## src/rtl/rgb_pkg.sv

```systemverilog
// Shared types and default parameters for the RGB PWM driver.
// Optional feature macro used by this block: RGB_PWM_FADE_EN.
package rgb_pkg;

    typedef enum logic [1:0] {
        CH_R = 2'd0,
        CH_G = 2'd1,
        CH_B = 2'd2
    } rgb_ch_e;

    typedef enum logic {
        ST_IDLE    = 1'b0,
        ST_PENDING = 1'b1
    } pend_state_e;

    localparam int unsigned PWM_BITS_DEF = 8;
    localparam int unsigned PRESCALE_DEF = 46;
    localparam int unsigned NUM_CH       = 3;

endpackage

```

## src/rtl/rgb_pwm_channel.sv

```systemverilog
// One colour channel: target/active duty registers, optional fade step and PWM compare.
// With RGB_PWM_FADE_EN defined, active walks one step per period toward target.
module rgb_pwm_channel
    import rgb_pkg::*;
#(
    parameter int unsigned PWM_BITS = PWM_BITS_DEF
) (
    input  logic                clk,
    input  logic                rst_n,
    input  logic                wrap,
    input  logic                xfer,
    input  logic [PWM_BITS-1:0] xfer_duty,
    input  logic [PWM_BITS-1:0] cnt,
    output logic                pwm,
    output logic                differ_next
);

    logic [PWM_BITS-1:0] target_q, target_d;
    logic [PWM_BITS-1:0] active_q, active_d;
    logic                pwm_q, pwm_d;

    // Next-state for target/active duty and the registered compare
    always_comb begin
        target_d = target_q;
        active_d = active_q;
        if (xfer) begin
            target_d = xfer_duty;
        end else begin
            target_d = target_q;
        end
        // target_d is used so a transfer and its first update land on the same wrap
        if (wrap) begin
`ifdef RGB_PWM_FADE_EN
            if (active_q < target_d) begin
                active_d = active_q + PWM_BITS'(1);
            end else if (active_q > target_d) begin
                active_d = active_q - PWM_BITS'(1);
            end else begin
                active_d = active_q;
            end
`else
            active_d = target_d;
`endif
        end else begin
            active_d = active_q;
        end
        pwm_d       = (cnt < active_q);
        differ_next = (active_d != target_d);
    end

    // Channel state registers
    always_ff @(posedge clk or negedge rst_n) begin
        if (!rst_n) begin
            target_q <= '0;
            active_q <= '0;
            pwm_q    <= 1'b0;
        end else begin
            target_q <= target_d;
            active_q <= active_d;
            pwm_q    <= pwm_d;
        end
    end

    assign pwm = pwm_q;

endmodule

```

## src/rtl/rgb_pwm.sv

```systemverilog
// Three-channel PWM LED driver with prescaler, period counter and a one-deep load buffer.
// Define RGB_PWM_FADE_EN to fade each channel one step per period toward its target.
module rgb_pwm
    import rgb_pkg::*;
#(
    parameter int unsigned PWM_BITS = PWM_BITS_DEF,
    parameter int unsigned PRESCALE = PRESCALE_DEF
) (
    input  logic                clk,
    input  logic                rst_n,
    input  logic [PWM_BITS-1:0] duty_r,
    input  logic [PWM_BITS-1:0] duty_g,
    input  logic [PWM_BITS-1:0] duty_b,
    input  logic                load_valid,
    output logic                load_ready,
    output logic                pwm_r,
    output logic                pwm_g,
    output logic                pwm_b,
    output logic                period_tick,
    output logic                busy
);

    localparam int unsigned PRESC_W = $clog2(PRESCALE + 2);

    logic [PRESC_W-1:0]  presc_q, presc_d;
    logic [PWM_BITS-1:0] cnt_q, cnt_d;
    logic [PWM_BITS-1:0] pend_q [NUM_CH];
    logic [PWM_BITS-1:0] pend_d [NUM_CH];
    logic [PWM_BITS-1:0] duty_in_s [NUM_CH];
    pend_state_e         state_q, state_d;
    logic                load_ready_q, load_ready_d;
    logic                period_tick_q, period_tick_d;
    logic                busy_q, busy_d;
    logic                tick_en_s, wrap_s, accept_s, xfer_s;
    logic [NUM_CH-1:0]   pwm_s;
    logic [NUM_CH-1:0]   differ_s;

    assign duty_in_s[CH_R] = duty_r;
    assign duty_in_s[CH_G] = duty_g;
    assign duty_in_s[CH_B] = duty_b;

    // Prescaler and period counter next-state
    always_comb begin
        tick_en_s = (presc_q == PRESC_W'(PRESCALE));
        if (tick_en_s) begin
            presc_d = '0;
            cnt_d   = cnt_q + PWM_BITS'(1);
        end else begin
            presc_d = presc_q + PRESC_W'(1);
            cnt_d   = cnt_q;
        end
        wrap_s        = tick_en_s && (cnt_q == {PWM_BITS{1'b1}});
        period_tick_d = wrap_s;
    end

    // Pending-buffer FSM: accept a triple in IDLE, hand it to the channels on the next wrap
    always_comb begin
        state_d  = state_q;
        pend_d   = pend_q;
        xfer_s   = 1'b0;
        accept_s = load_valid && load_ready_q;
        case (state_q)
            ST_IDLE: begin
                if (accept_s) begin
                    state_d = ST_PENDING;
                    pend_d  = duty_in_s;
                end else begin
                    state_d = ST_IDLE;
                end
            end
            ST_PENDING: begin
                if (wrap_s) begin
                    state_d = ST_IDLE;
                    xfer_s  = 1'b1;
                end else begin
                    state_d = ST_PENDING;
                end
            end
            default: begin
                state_d = ST_IDLE;
            end
        endcase
        load_ready_d = (state_d == ST_IDLE);
        // Without fading active always equals target, so differ_s stays low there
        busy_d = (state_d == ST_PENDING) || (|differ_s);
    end

    // Control registers
    always_ff @(posedge clk or negedge rst_n) begin
        if (!rst_n) begin
            presc_q       <= '0;
            cnt_q         <= '0;
            state_q       <= ST_IDLE;
            load_ready_q  <= 1'b0;
            period_tick_q <= 1'b0;
            busy_q        <= 1'b0;
            for (int i = 0; i < NUM_CH; i++) begin
                pend_q[i] <= '0;
            end
        end else begin
            presc_q       <= presc_d;
            cnt_q         <= cnt_d;
            state_q       <= state_d;
            load_ready_q  <= load_ready_d;
            period_tick_q <= period_tick_d;
            busy_q        <= busy_d;
            pend_q        <= pend_d;
        end
    end

    for (genvar c = 0; c < NUM_CH; c++) begin : g_ch
        rgb_pwm_channel #(
            .PWM_BITS (PWM_BITS)
        ) u_ch (
            .clk         (clk),
            .rst_n       (rst_n),
            .wrap        (wrap_s),
            .xfer        (xfer_s),
            .xfer_duty   (pend_q[c]),
            .cnt         (cnt_q),
            .pwm         (pwm_s[c]),
            .differ_next (differ_s[c])
        );
    end

    assign pwm_r       = pwm_s[CH_R];
    assign pwm_g       = pwm_s[CH_G];
    assign pwm_b       = pwm_s[CH_B];
    assign load_ready  = load_ready_q;
    assign period_tick = period_tick_q;
    assign busy        = busy_q;

endmodule

```

## config.mk

```make
export PLATFORM = ihp-sg13g2
export DESIGN_NAME = rgb_pwm
export DESIGN_NICKNAME = d
export VERILOG_FILES = /design/src/rtl/rgb_pkg.sv /design/src/rtl/rgb_pwm_channel.sv /design/src/rtl/rgb_pwm.sv
export SDC_FILE = /design/constraint.sdc
export NUM_CORES = 1
export LEC_CHECK = 0
export CAP_MARGIN = 25
export CORE_ASPECT_RATIO = 1.2
export CORE_MARGIN = 30
export CORE_UTILIZATION = 45
export CTS_CLUSTER_DIAMETER = 120
export DETAILED_ROUTE_END_ITERATION = 8
export DONT_BUFFER_PORTS = 1
export HOLD_SLACK_MARGIN = 0.02
export PLACE_DENSITY_LB_ADDON = 0.12
export SYNTH_ARGS = -nofsm -noshare
export SYNTH_HDL_FRONTEND = slang
export SYNTH_SLANG_ARGS = --single-unit
```

## constraint.sdc

```tcl
create_clock -name clk -period 2 [get_ports clk]
set_input_delay 0.2 -clock clk [delete_from_list [all_inputs] [get_ports clk]]
set_output_delay 0.2 -clock clk [all_outputs]
set_load 0.03 [all_outputs]
```

==> run metrics, run 1 <==
CP Data Required Time 2.17 ns; CP Max Fanout 8; achievable frequency 575 MHz; Fin Setup TNS 0 ns; number of synthesized register bits 93; Area Overhead vs Synth 10.8%; Worst VDD drop ~9 mV; post_cts resized 0; worst-margin pin slew 0.459 ns; Synth Instances ~440; # nets final 500; vias in the first global route 3333; most frequent cells in the layout dfrbpq_1 (93), mux2_1 (49), nand2_1 (41), o21ai_1 (38), nand3_1 (31); Hold Path Class primary input to asynchronous set/reset pin; die width approximately 180 µm; Seq/Total Area, Yosys 0.550; FF/Latch Area around 4600 µm²; CTS max path bufs 2; GRT overflow 0; Top delay family on crit path simple AND/OR/NAND/NOR gates; top post-synthesis cells by area dfrbpq_1 (55%), mux2_1 (11%), o21ai_1 (4.2%); Buf+Inv Stages, Crit Path 2; Setup violations, final 0; Final HPWL DP 11600 µm; Final Cell Area 9180 µm²; Max Cap Viol 0; PwrDens between 400 and 500 nW/µm²; largest net degree at the start of global routing 94; GRT Overall Usage 0.0565; starting density of the core 0.455; final hold violations 0; grt Metal4 use 0.00106; drt first-iter violations 185; Crit path largest cell delay about 0.26 ns; Layout fillers 1014; Yosys cell types 32; Metal2 GRT Util 0.141; commonest non-fill, non-tap cell in the layout dfrbpq_1; via/cell ratio 6.77; H-tree levels 4; status finished with violations; Metal3 wire length 6620 µm; first-pass GRT wire length 23700 µm; Crit. End Element flip-flop; fin worst setup slack 0.262 ns; GRT Max-Usage Layer Metal2; layout cell share with drive strength beyond 1 0.0527; Worst path slowest cell dfrbpq_1; Die Area 38400 µm²; TritonCTS buffer count 17; Ant. Diodes 0; Final Max Tran Viols 0; Metal3 global-route usage 0.0895; Core Area 18200 µm²; initial antenna violation count 0; RSZ-0062 raised after global routing false; number of remaining DRC errors 0; failing checks max-fanout violations; Slew HR 0.817; final hold slack 0.0137 ns; Post-Syn Area 8280 µm²; Well Taps 0; Cell Area, Placed 8180 µm²; CP cell instances nand4_1 -> nor3_2 -> buf_1 -> buf_1 -> a21oi_1 -> nor4_2 -> nand4_1 -> nor4_2 -> a22oi_1; row count 39; Metal2 wire length 8290 µm; Die H 209 µm; clock sink count 93; top-area cell type share of the netlist area 0.550; Reg2Reg Setup Slack 0.26 ns; Worst-path clk slew approximately 0.030 ns; fin crit share 0.869; syn_area_per_cell 19.0 µm²; dpl ws between 0.15 and 0.2 ns; max-fanout violation count 1; Post-Route WL 15400 µm; DR vias 3209; global placer's final weighted congestion around 0.50; synth warn 1; Leak 620 nW; CTS tree built; Metal4 wire len 480 µm; I/O pin total 33; iteration count of the initial detailed-routing pass 4; multi-input logic area 3300 µm²; number of port buffers 0; total power about 4.3 mW; Clock Skew 0.0124 ns; crit path DAT 1.91 ns; min Tclk post-route 1.74 ns; post-synth net total 464; Worst-Skew Late Latency 0.30 ns; wire per inst 32.5 µm; Startpoint Class flip-flop; WS Path Type flip-flop to flip-flop; root buffer cell buf_8; DRT antenna net count 0; cell taking the most area after synthesis dfrbpq_1
[kinds of logic (layout without fill, tap and decap cells)]
logic type / after synthesis / count (layout) / share of synthesized area
buf+inv: 47 / 84 / 0.0510
flops: 93 / 93 / 0.550
mux: 49 / 49 / 0.107
simple gates: 168 / 168 / 0.186
xor+xnor: 19 / 19 / 0.0333
compound gates: 61 / 61 / 0.0727
[cell usage after synthesis]
cell and n:
buf_8 2, nor2_1 10, nor2b_1 18, buf_1 11, nand2_1 41, a22oi_1 8, dfrbpq_1 93, buf_2 7
and4_1 2, a221oi_1 5, nor3_2 2, nor4_1 8, nor2_2 1, a21oi_1 8, o21ai_1 38, or4_1 2
nor3_1 5, nand2b_1 26, buf_16 1, xor2_1 8, nand3_1 31, nor4_2 2, or3_1 1, buf_4 5
a21o_1 2, and2_1 2, inv_1 21, mux2_1 49, or2_1 5, xnor2_1 11, nand4_1 11, nand3b_1 1
[timing repair]
action                     in CTS  in global routing
setup buffers                   0                  3
hold endpoints to repair       12                  1
hold buffers                   12                  1
setup endpoints to repair       0                  1
[flip-flops by register name, indices dropped and copies added (netlist names)]
| register | cells |
|---|---|
| busy | 1 |
| g_ch.u_ch.active_q | 24 |
| presc_q | 6 |
| g_ch.u_ch.target_q | 24 |
| load_ready | 1 |
| pend_q | 24 |
| period_tick | 1 |
| state_q | 1 |
| cnt_q | 8 |
| g_ch.u_ch.pwm | 3 |
[worst paths after layout]
| path | start | end | cells after the start |
|---|---|---|---|
| min in group clk | duty_b[6] | pend_q[6] | 1 |
| worst min register to register | pend_q[20] | pend_q[20] | 1 |
| worst min-delay path | rst_n | g_ch[0].u_ch.target_q[4] | 0 |
| max in group asynchronous | rst_n | cnt_q[2] | 0 |
| worst max-delay path | cnt_q[5] | busy | 9 |
| worst max register to register | cnt_q[5] | busy | 9 |
[per-stage QoR]
step	std cells	utilization
floorplan	437	-
global placement	438	0.450
detailed placement	438	0.450
CTS	470	0.502
global route	474	0.505
finish	474	0.505
[report_power, final]
| part | switching [mW] | internal [mW] |
|---|---|---|
| Clock | 0.558 | 1.20 |
| Combinational | 0.00184 | 0.0136 |
| Sequential | 0 | 2.51 |
| Total | 0.560 | 3.72 |
[per-layer routing]
metal   share of wire  vias to the layer above
Metal1              -                     1660
Metal5              0                        -
Metal3           0.43                       74
Metal4          0.031                        0
Metal2           0.54                     1475
[final cells by class]
class                   instances  area share
flip-flops and latches         93       0.497
multi-input cells             297       0.360
clock buffers                  17      0.0817
repair buffers                 43      0.0475
inverters                      21      0.0125
clock inverters                 3     0.00178
Power figures use the tool's default switching activity.
==> inputs of run 2 (changes only) <==
--- a/config.mk
+++ b/config.mk
@@ -6,7 +6,7 @@
 export NUM_CORES = 1
 export LEC_CHECK = 0
 export CAP_MARGIN = 25
-export CORE_ASPECT_RATIO = 1.2
+export CORE_ASPECT_RATIO = 0.9
 export CORE_MARGIN = 30
 export CORE_UTILIZATION = 45
 export CTS_CLUSTER_DIAMETER = 120
==> constraint.sdc (replaced) <==
create_clock -name clk -period 1.8 [get_ports clk]
set_input_delay 0.18 -clock clk [delete_from_list [all_inputs] [get_ports clk]]
set_output_delay 0.18 -clock clk [all_outputs]
set_load 0.03 [all_outputs]
==> run 2 against run 1 <==
  * Global-route usage decreased by 0.20 points
  * Sequential cell count unchanged
  * Sequential share of layout area decreased by 1.2 points
  * Critical path depth unchanged
  * The flow still finishes with violations (max-fanout violations)
  * Final cell count increased by 3.4%
  * Critical endpoint unchanged
  * Sequential power increased by 11%
  * Via count about the same
  * Core utilization increased by 2.4 points
  * Clock skew decreased by 0.0012 ns
  * Clock-buffer cell count unchanged
==> run metrics, run 2 (synthesized netlist as in run 1, its figures left out) <==
initial antenna violation count 0 (unchanged); DRT antenna net count 0 (unchanged); CTS max path bufs 2 (unchanged); largest registers g_ch.u_ch.active_q (24), g_ch.u_ch.target_q (24), pend_q (24); final hold violations 0 (unchanged); iteration count of the initial detailed-routing pass 4 (unchanged); Int Power 4.15 mW (+11%); CP Max Fanout 7 (-1); CP Data Required Time 1.94 ns (-0.23 ns); sw frac 0.128 (-0.00226); RSZ-0062 raised after global routing false; Area Overhead vs Synth 13.5%; crit path DAT 1.80 ns (-0.11 ns); combinational power share 0.007 (+0.003); Startpoint Class flip-flop; Reg power frac 0.585 (about the same); number of port buffers 0 (unchanged); WS Path Type flip-flop to flip-flop; min Tclk post-route 1.66 ns (-0.0802 ns); Worst-Skew Late Latency 0.30 ns (about the same); Max Cap Viol 0 (unchanged); utilization after layout 0.529 (+0.0242); GRT overflow 0 (unchanged); # nets final 516 (+3.2%); drt first-iter violations 161 (-13%); Clock Skew 0.0112 ns (-0.00118 ns); Leak 591 nW (-4.6%); total power 4.76 mW (+11%); root buffer cell buf_8; Worst VDD drop 5.99 mV (-35%); Final Max Tran Viols 0 (unchanged); status finished with violations; GRT Overall Usage 0.0545 (-0.00204); first-pass GRT wire length 23500 µm (-0.94%); Layout fillers 937 (-7.6%); achievable frequency 603 MHz (+4.8%); most frequent cells in the layout dfrbpq_1 (93), mux2_1 (49), nand2_1 (41), o21ai_1 (38), nand3_1 (31); largest net degree at the start of global routing 94 (unchanged); Final HPWL DP 11600 µm (+0.35%); TritonCTS buffer count 17 (unchanged); I/O pin total 33 (unchanged); commonest non-fill, non-tap cell in the layout dfrbpq_1; Fin Setup TNS 0 ns (unchanged); Cell Area, Placed 8230 µm² (+0.71%); CTS tree built; H-tree levels 4 (unchanged); Well Taps 0 (unchanged); starting density of the core 0.466 (+0.0103); fin crit share 0.921 (+0.0520); Worst-path clk slew 0.03 ns (about the same); Die H 189 µm (-9.5%); layout cell share with drive strength beyond 1 0.0571 (+0.00440); Die Area 38300 µm² (-0.12%); sw power 0.611 mW (+9.2%); Crit. End Element flip-flop; Core Area 17800 µm² (-2.2%); via/cell ratio 6.55 (-3.3%); failing checks max-fanout violations; Slew HR 0.792 (-0.0251); clock sink count 93 (unchanged); clock power share 0.408 (-0.003); wire per inst 31.0 µm (-4.5%); Post-Route WL 15200 µm (-1.3%); max-fanout violation count 1 (unchanged); number of remaining DRC errors 0 (unchanged); Setup violations, final 0 (unchanged); vias in the first global route 3379 (+1.4%); Hold Path Class primary input to asynchronous set/reset pin; PwrDens 506 nW/µm² (+8.5%); worst-margin pin slew 0.522 ns (+0.0629 ns); die width 203 µm (+10%); Ant. Diodes 0 (unchanged); Final Cell Area 9400 µm² (+2.5%); row count 33 (-15%); DR vias 3208 (-0.031%); global placer's final weighted congestion 0.486 (-1.9%)
-- run 2: changes by cell type in the layout (fill, tap and decap cells not counted), sizes merged --
| cell | delta |
|---|---|
| buf | +5 |
| dlygate4sd3 | +11 |
-- run 2: repair_timing --
action	CTS	global route
setup buffers	0	1
hold endpoints to repair	24	0
endpoints found under the setup margin	0	1
hold buffers	24	0
gates resized for setup	0	2
-- run 2: metrics by stage --
stage / hold WS, ns / instances / worst slack [ns]
after floorplan: 0.277 / 437 / 0.351
after global placement: 0.313 / 445 / 0.0966
after detailed placement: 0.313 / 445 / 0.0703
after CTS: 0.0482 / 489 / 0.0253
after global routing: 0.0325 / 490 / 0.0163
final: 0.000489 / 490 / 0.142
-- run 2: final timing paths --
path	startpoint	endpoint	slack [ns]	depth (start not counted)
max	cnt_q[2]	busy	0.14	9
min	rst_n	pend_q[22]	0.0005	0
max reg2reg	cnt_q[2]	busy	0.14	9
min reg2reg	pend_q[2]	pend_q[2]	0.32	1
max in group asynchronous	rst_n	cnt_q[4]	1.73	0
min in group clk	load_valid	state_q	0.24	2
-- run 2: metal layers --
layer   vias to the layer above  track usage  wire (µm)
Metal1                     1698            -          -
Metal5                        -            0          0
Metal2                     1458        0.125       7590
Metal3                       52       0.0953       7260
Metal4                        0            0        338
-- run 2: final cells by class --
type | count | area (µm²) | share of cell area
flip-flops and latches | 93 | 4560 | 0.485
multi-input cells | 297 | 3300 | 0.351
clock buffers | 17 | 749 | 0.0797
repair buffers | 59 | 662 | 0.0704
inverters | 21 | 114 | 0.0122
clock inverters | 3 | 16.3 | 0.00174
-- run 2: power by group through the flow --
stage	clock network [mW]	logic, mW	registers, mW
2_1_floorplan	0	0.0000505	2.81
3_3_place_gp	0	0.0000473	2.81
6_report	1.94	0.0321	2.78
5_1_grt	2.04	0.0340	2.78
4_1_cts	1.97	0.0323	2.78
3_5_place_dp	0	0.0000473	2.81
-- run 2: critical path: stages (launching register included) --
cell and delay, ns:
dfrbpq_1 0.23, and4_1 0.21, nand4_1 0.15, buf_1 0.19
buf_1 0.18, nor4_1 0.21, nor4_2 0.09, nand4_1 0.07
nor4_2 0.08, a22oi_1 0.09
==> inputs of run 3 (changes only) <==
--- a/config.mk
+++ b/config.mk
@@ -9,11 +9,13 @@
 export CORE_ASPECT_RATIO = 0.9
 export CORE_MARGIN = 30
 export CORE_UTILIZATION = 45
+export CTS_BUF_LIST = sg13g2_buf_4 sg13g2_buf_8
 export CTS_CLUSTER_DIAMETER = 120
 export DETAILED_ROUTE_END_ITERATION = 8
 export DONT_BUFFER_PORTS = 1
 export HOLD_SLACK_MARGIN = 0.02
 export PLACE_DENSITY_LB_ADDON = 0.12
+export REMOVE_ABC_BUFFERS = 1
 export SYNTH_ARGS = -nofsm -noshare
 export SYNTH_HDL_FRONTEND = slang
 export SYNTH_SLANG_ARGS = --single-unit
==> constraint.sdc (replaced) <==
create_clock -name clk -period 1.8 [get_ports clk]
set_input_delay 0.18 -clock clk [delete_from_list [all_inputs] [get_ports clk]]
set_output_delay 0.18 -clock clk [all_outputs]
set_load 0.005 [all_outputs]
==> run 3 against run 2 <==
  * The flow still finishes with violations (max-fanout violations)
  * Die area did not move
  * Sequential share of layout area rose by 4.4 points
  * Sequential power is essentially flat
  * Final cell count decreased by 6.5%
  * Global-route usage shrank 0.13 points
  * Routed wire length fell by 1.5%
  * Clock power is 38% lower
  * Critical path depth shrank 1
  * Register-to-register slack lost 0.02 ns
  * First-iteration DRC count down 5.0%
  * Hold slack improved by 0.058 ns
  * Critical endpoint unchanged
  * Power down 16%
==> run metrics, run 3 (synthesized netlist as in run 1, its figures left out) <==
Worst VDD drop 4.75 mV (-21%); Ant. Diodes 0 (unchanged); vias in the first global route 3378 (-0.030%); status finished with violations; layout cell share with drive strength beyond 1 0.0699 (+0.0127); Crit. End Element flip-flop; max-fanout violation count 1 (unchanged); TritonCTS buffer count 17 (unchanged); RSZ-0062 raised after global routing false; via/cell ratio 6.85 (+4.7%); Layout fillers 1022 (+9.1%); Slew HR 0.852 (+0.0599); crit path DAT 1.79 ns (about the same); PwrDens 462 nW/µm² (-8.7%); first-pass GRT wire length 23100 µm (-1.4%); initial antenna violation count 0 (unchanged); global placer's final weighted congestion 0.480 (-1.1%); CP Max Fanout 8 (+1); Metal3 wire length 7230 µm (-0.51%); most frequent cells in the layout dfrbpq_1 (93), mux2_1 (49), nand2_1 (41), o21ai_1 (38), nand3_1 (31); die width 203 µm (unchanged); Worst-Skew Late Latency 0.23 ns (-0.07 ns); Hold Path Class primary input to asynchronous set/reset pin; Setup violations, final 0 (unchanged); I/O pin total 33 (unchanged); Die Area 38300 µm² (unchanged); root buffer cell buf_8; total power 3.98 mW (-16%); Die H 189 µm (unchanged); failing checks max-fanout violations; fin worst setup slack 0.120 ns (-0.0220 ns); CTS tree built; Hold Buf Count CTS 0 (-100%); wire per inst 32.7 µm (+5.4%); DR vias 3139 (-2.2%); WS Path Type flip-flop to flip-flop; Metal4 wire len 241 µm (-29%); drt first-iter violations 153 (-5.0%); # nets final 484 (-6.2%); H-tree levels 4 (unchanged); worst-margin pin slew 0.372 ns (-0.150 ns); Worst-path clk slew 0.03 ns (about the same); achievable frequency 595 MHz (-1.3%); CTS max path bufs 2 (unchanged); Metal2 wire length 7490 µm (-1.3%); Max Cap Viol 0 (unchanged); clock sink count 93 (unchanged); dpl ws 0.0882 ns (+0.0179 ns); largest net degree at the start of global routing 94 (unchanged); largest registers g_ch.u_ch.active_q (24), g_ch.u_ch.target_q (24), pend_q (24); fin crit share 0.933 (+0.0122); DR top layer Metal4; FF/Latch Area 4560 µm² (unchanged); Final Max Tran Viols 0 (unchanged); GRT Overall Usage 0.0532 (-0.00125); Final HPWL DP 11200 µm (-3.7%); Leak 613 nW (+3.7%); Area Overhead vs Synth 4.01%; Post-Route WL 15000 µm (-1.5%); starting density of the core 0.466 (unchanged); number of port buffers 0 (unchanged); multi-input logic area 3310 µm² (+0.33%); commonest non-fill, non-tap cell in the layout dfrbpq_1; Startpoint Class flip-flop; GRT overflow 0 (unchanged); Clock Skew 0.00999 ns (-0.00122 ns); CP Data Required Time 1.91 ns (-0.03 ns); number of remaining DRC errors 0 (unchanged); DRT antenna net count 0 (unchanged); Well Taps 0 (unchanged); Core Area 17800 µm² (unchanged); iteration count of the initial detailed-routing pass 4 (unchanged); row count 33 (unchanged); min Tclk post-route 1.68 ns (+0.0220 ns); final hold violations 0 (unchanged)
==> run 3: changes by cell type in the layout (fill, tap and decap cells not counted) <==
cell / before / now
buf_4: 1 / 0
buf_16: 16 / 0
nor4_2: 2 / 3
buf_8: 1 / 17
dlygate4sd3_1: 24 / 0
nor4_1: 8 / 7
buf_1: 29 / 18
buf_2: 5 / 9
==> run 3: worst max-delay path, stage by stage (launching register included) <==
cell	delay [ns]
dfrbpq_1	0.26
nand4_1	0.25
nor3_2	0.18
buf_1	0.18
a21oi_1	0.12
nor4_2	0.15
nand4_1	0.18
nor4_2	0.17
a22oi_1	0.07
==> run 3: where the power goes <==
part	internal (mW)	switching (mW)	total (mW)
Sequential	2.78	0	2.78
Clock	0.692	0.504	1.20
Combinational	0	0	0.0000469
Total	3.47	0.504	3.98
==> run 3: final cells by class <==
cell class | count | share of cell area
Clock buffer | 17 | 0.0465
Clock inverter | 3 | 0.00190
Inverter | 21 | 0.0133
Multi-Input combinational cell | 297 | 0.385
Sequential cell | 93 | 0.529
Timing Repair Buffer | 27 | 0.0246
==> run 3: final timing paths <==
| check | start | end | slack [ns] | cells after the start |
|---|---|---|---|---|
| max | cnt_q[5] | busy | 0.12 | 8 |
| min | rst_n | presc_q[3] | 0.06 | 0 |
| max reg2reg | cnt_q[5] | busy | 0.12 | 8 |
| min reg2reg | pend_q[2] | pend_q[2] | 0.32 | 1 |
| max in group asynchronous | rst_n | g_ch[1].u_ch.target_q[5] | 1.65 | 0 |
| min in group clk | duty_r[4] | pend_q[20] | 0.07 | 1 |
==> run 3: what timing repair did <==
| item | in CTS | in global routing |
|---|---|---|
| setup endpoints to repair | 0 | 7 |
| endpoints found under the hold margin | 0 | 0 |
| gates resized for setup | 0 | 3 |
| setup buffers | 0 | 0 |
==> run 3: per-stage QoR <==
step,cell area (µm²),setup TNS [ns],utilization,instances,hold slack (ns)
floorplan,7970,-12.28,-,411,0.277
global placement,8180,0,0.460,438,0.312
detailed placement,8180,0,0.460,438,0.312
CTS,8600,0,0.484,458,0.0586
global route,8610,0,0.484,458,0.0410
finish,8610,0,0.484,458,0.0589
==> run 3: per-layer routing <==
layer / vias to the layer above / global-route usage
Metal2: 1461 / 0.121
Metal3: 46 / 0.0936
Metal4: 0 / 0.000567
Metal1: 1632 / -
Metal5: - / 0
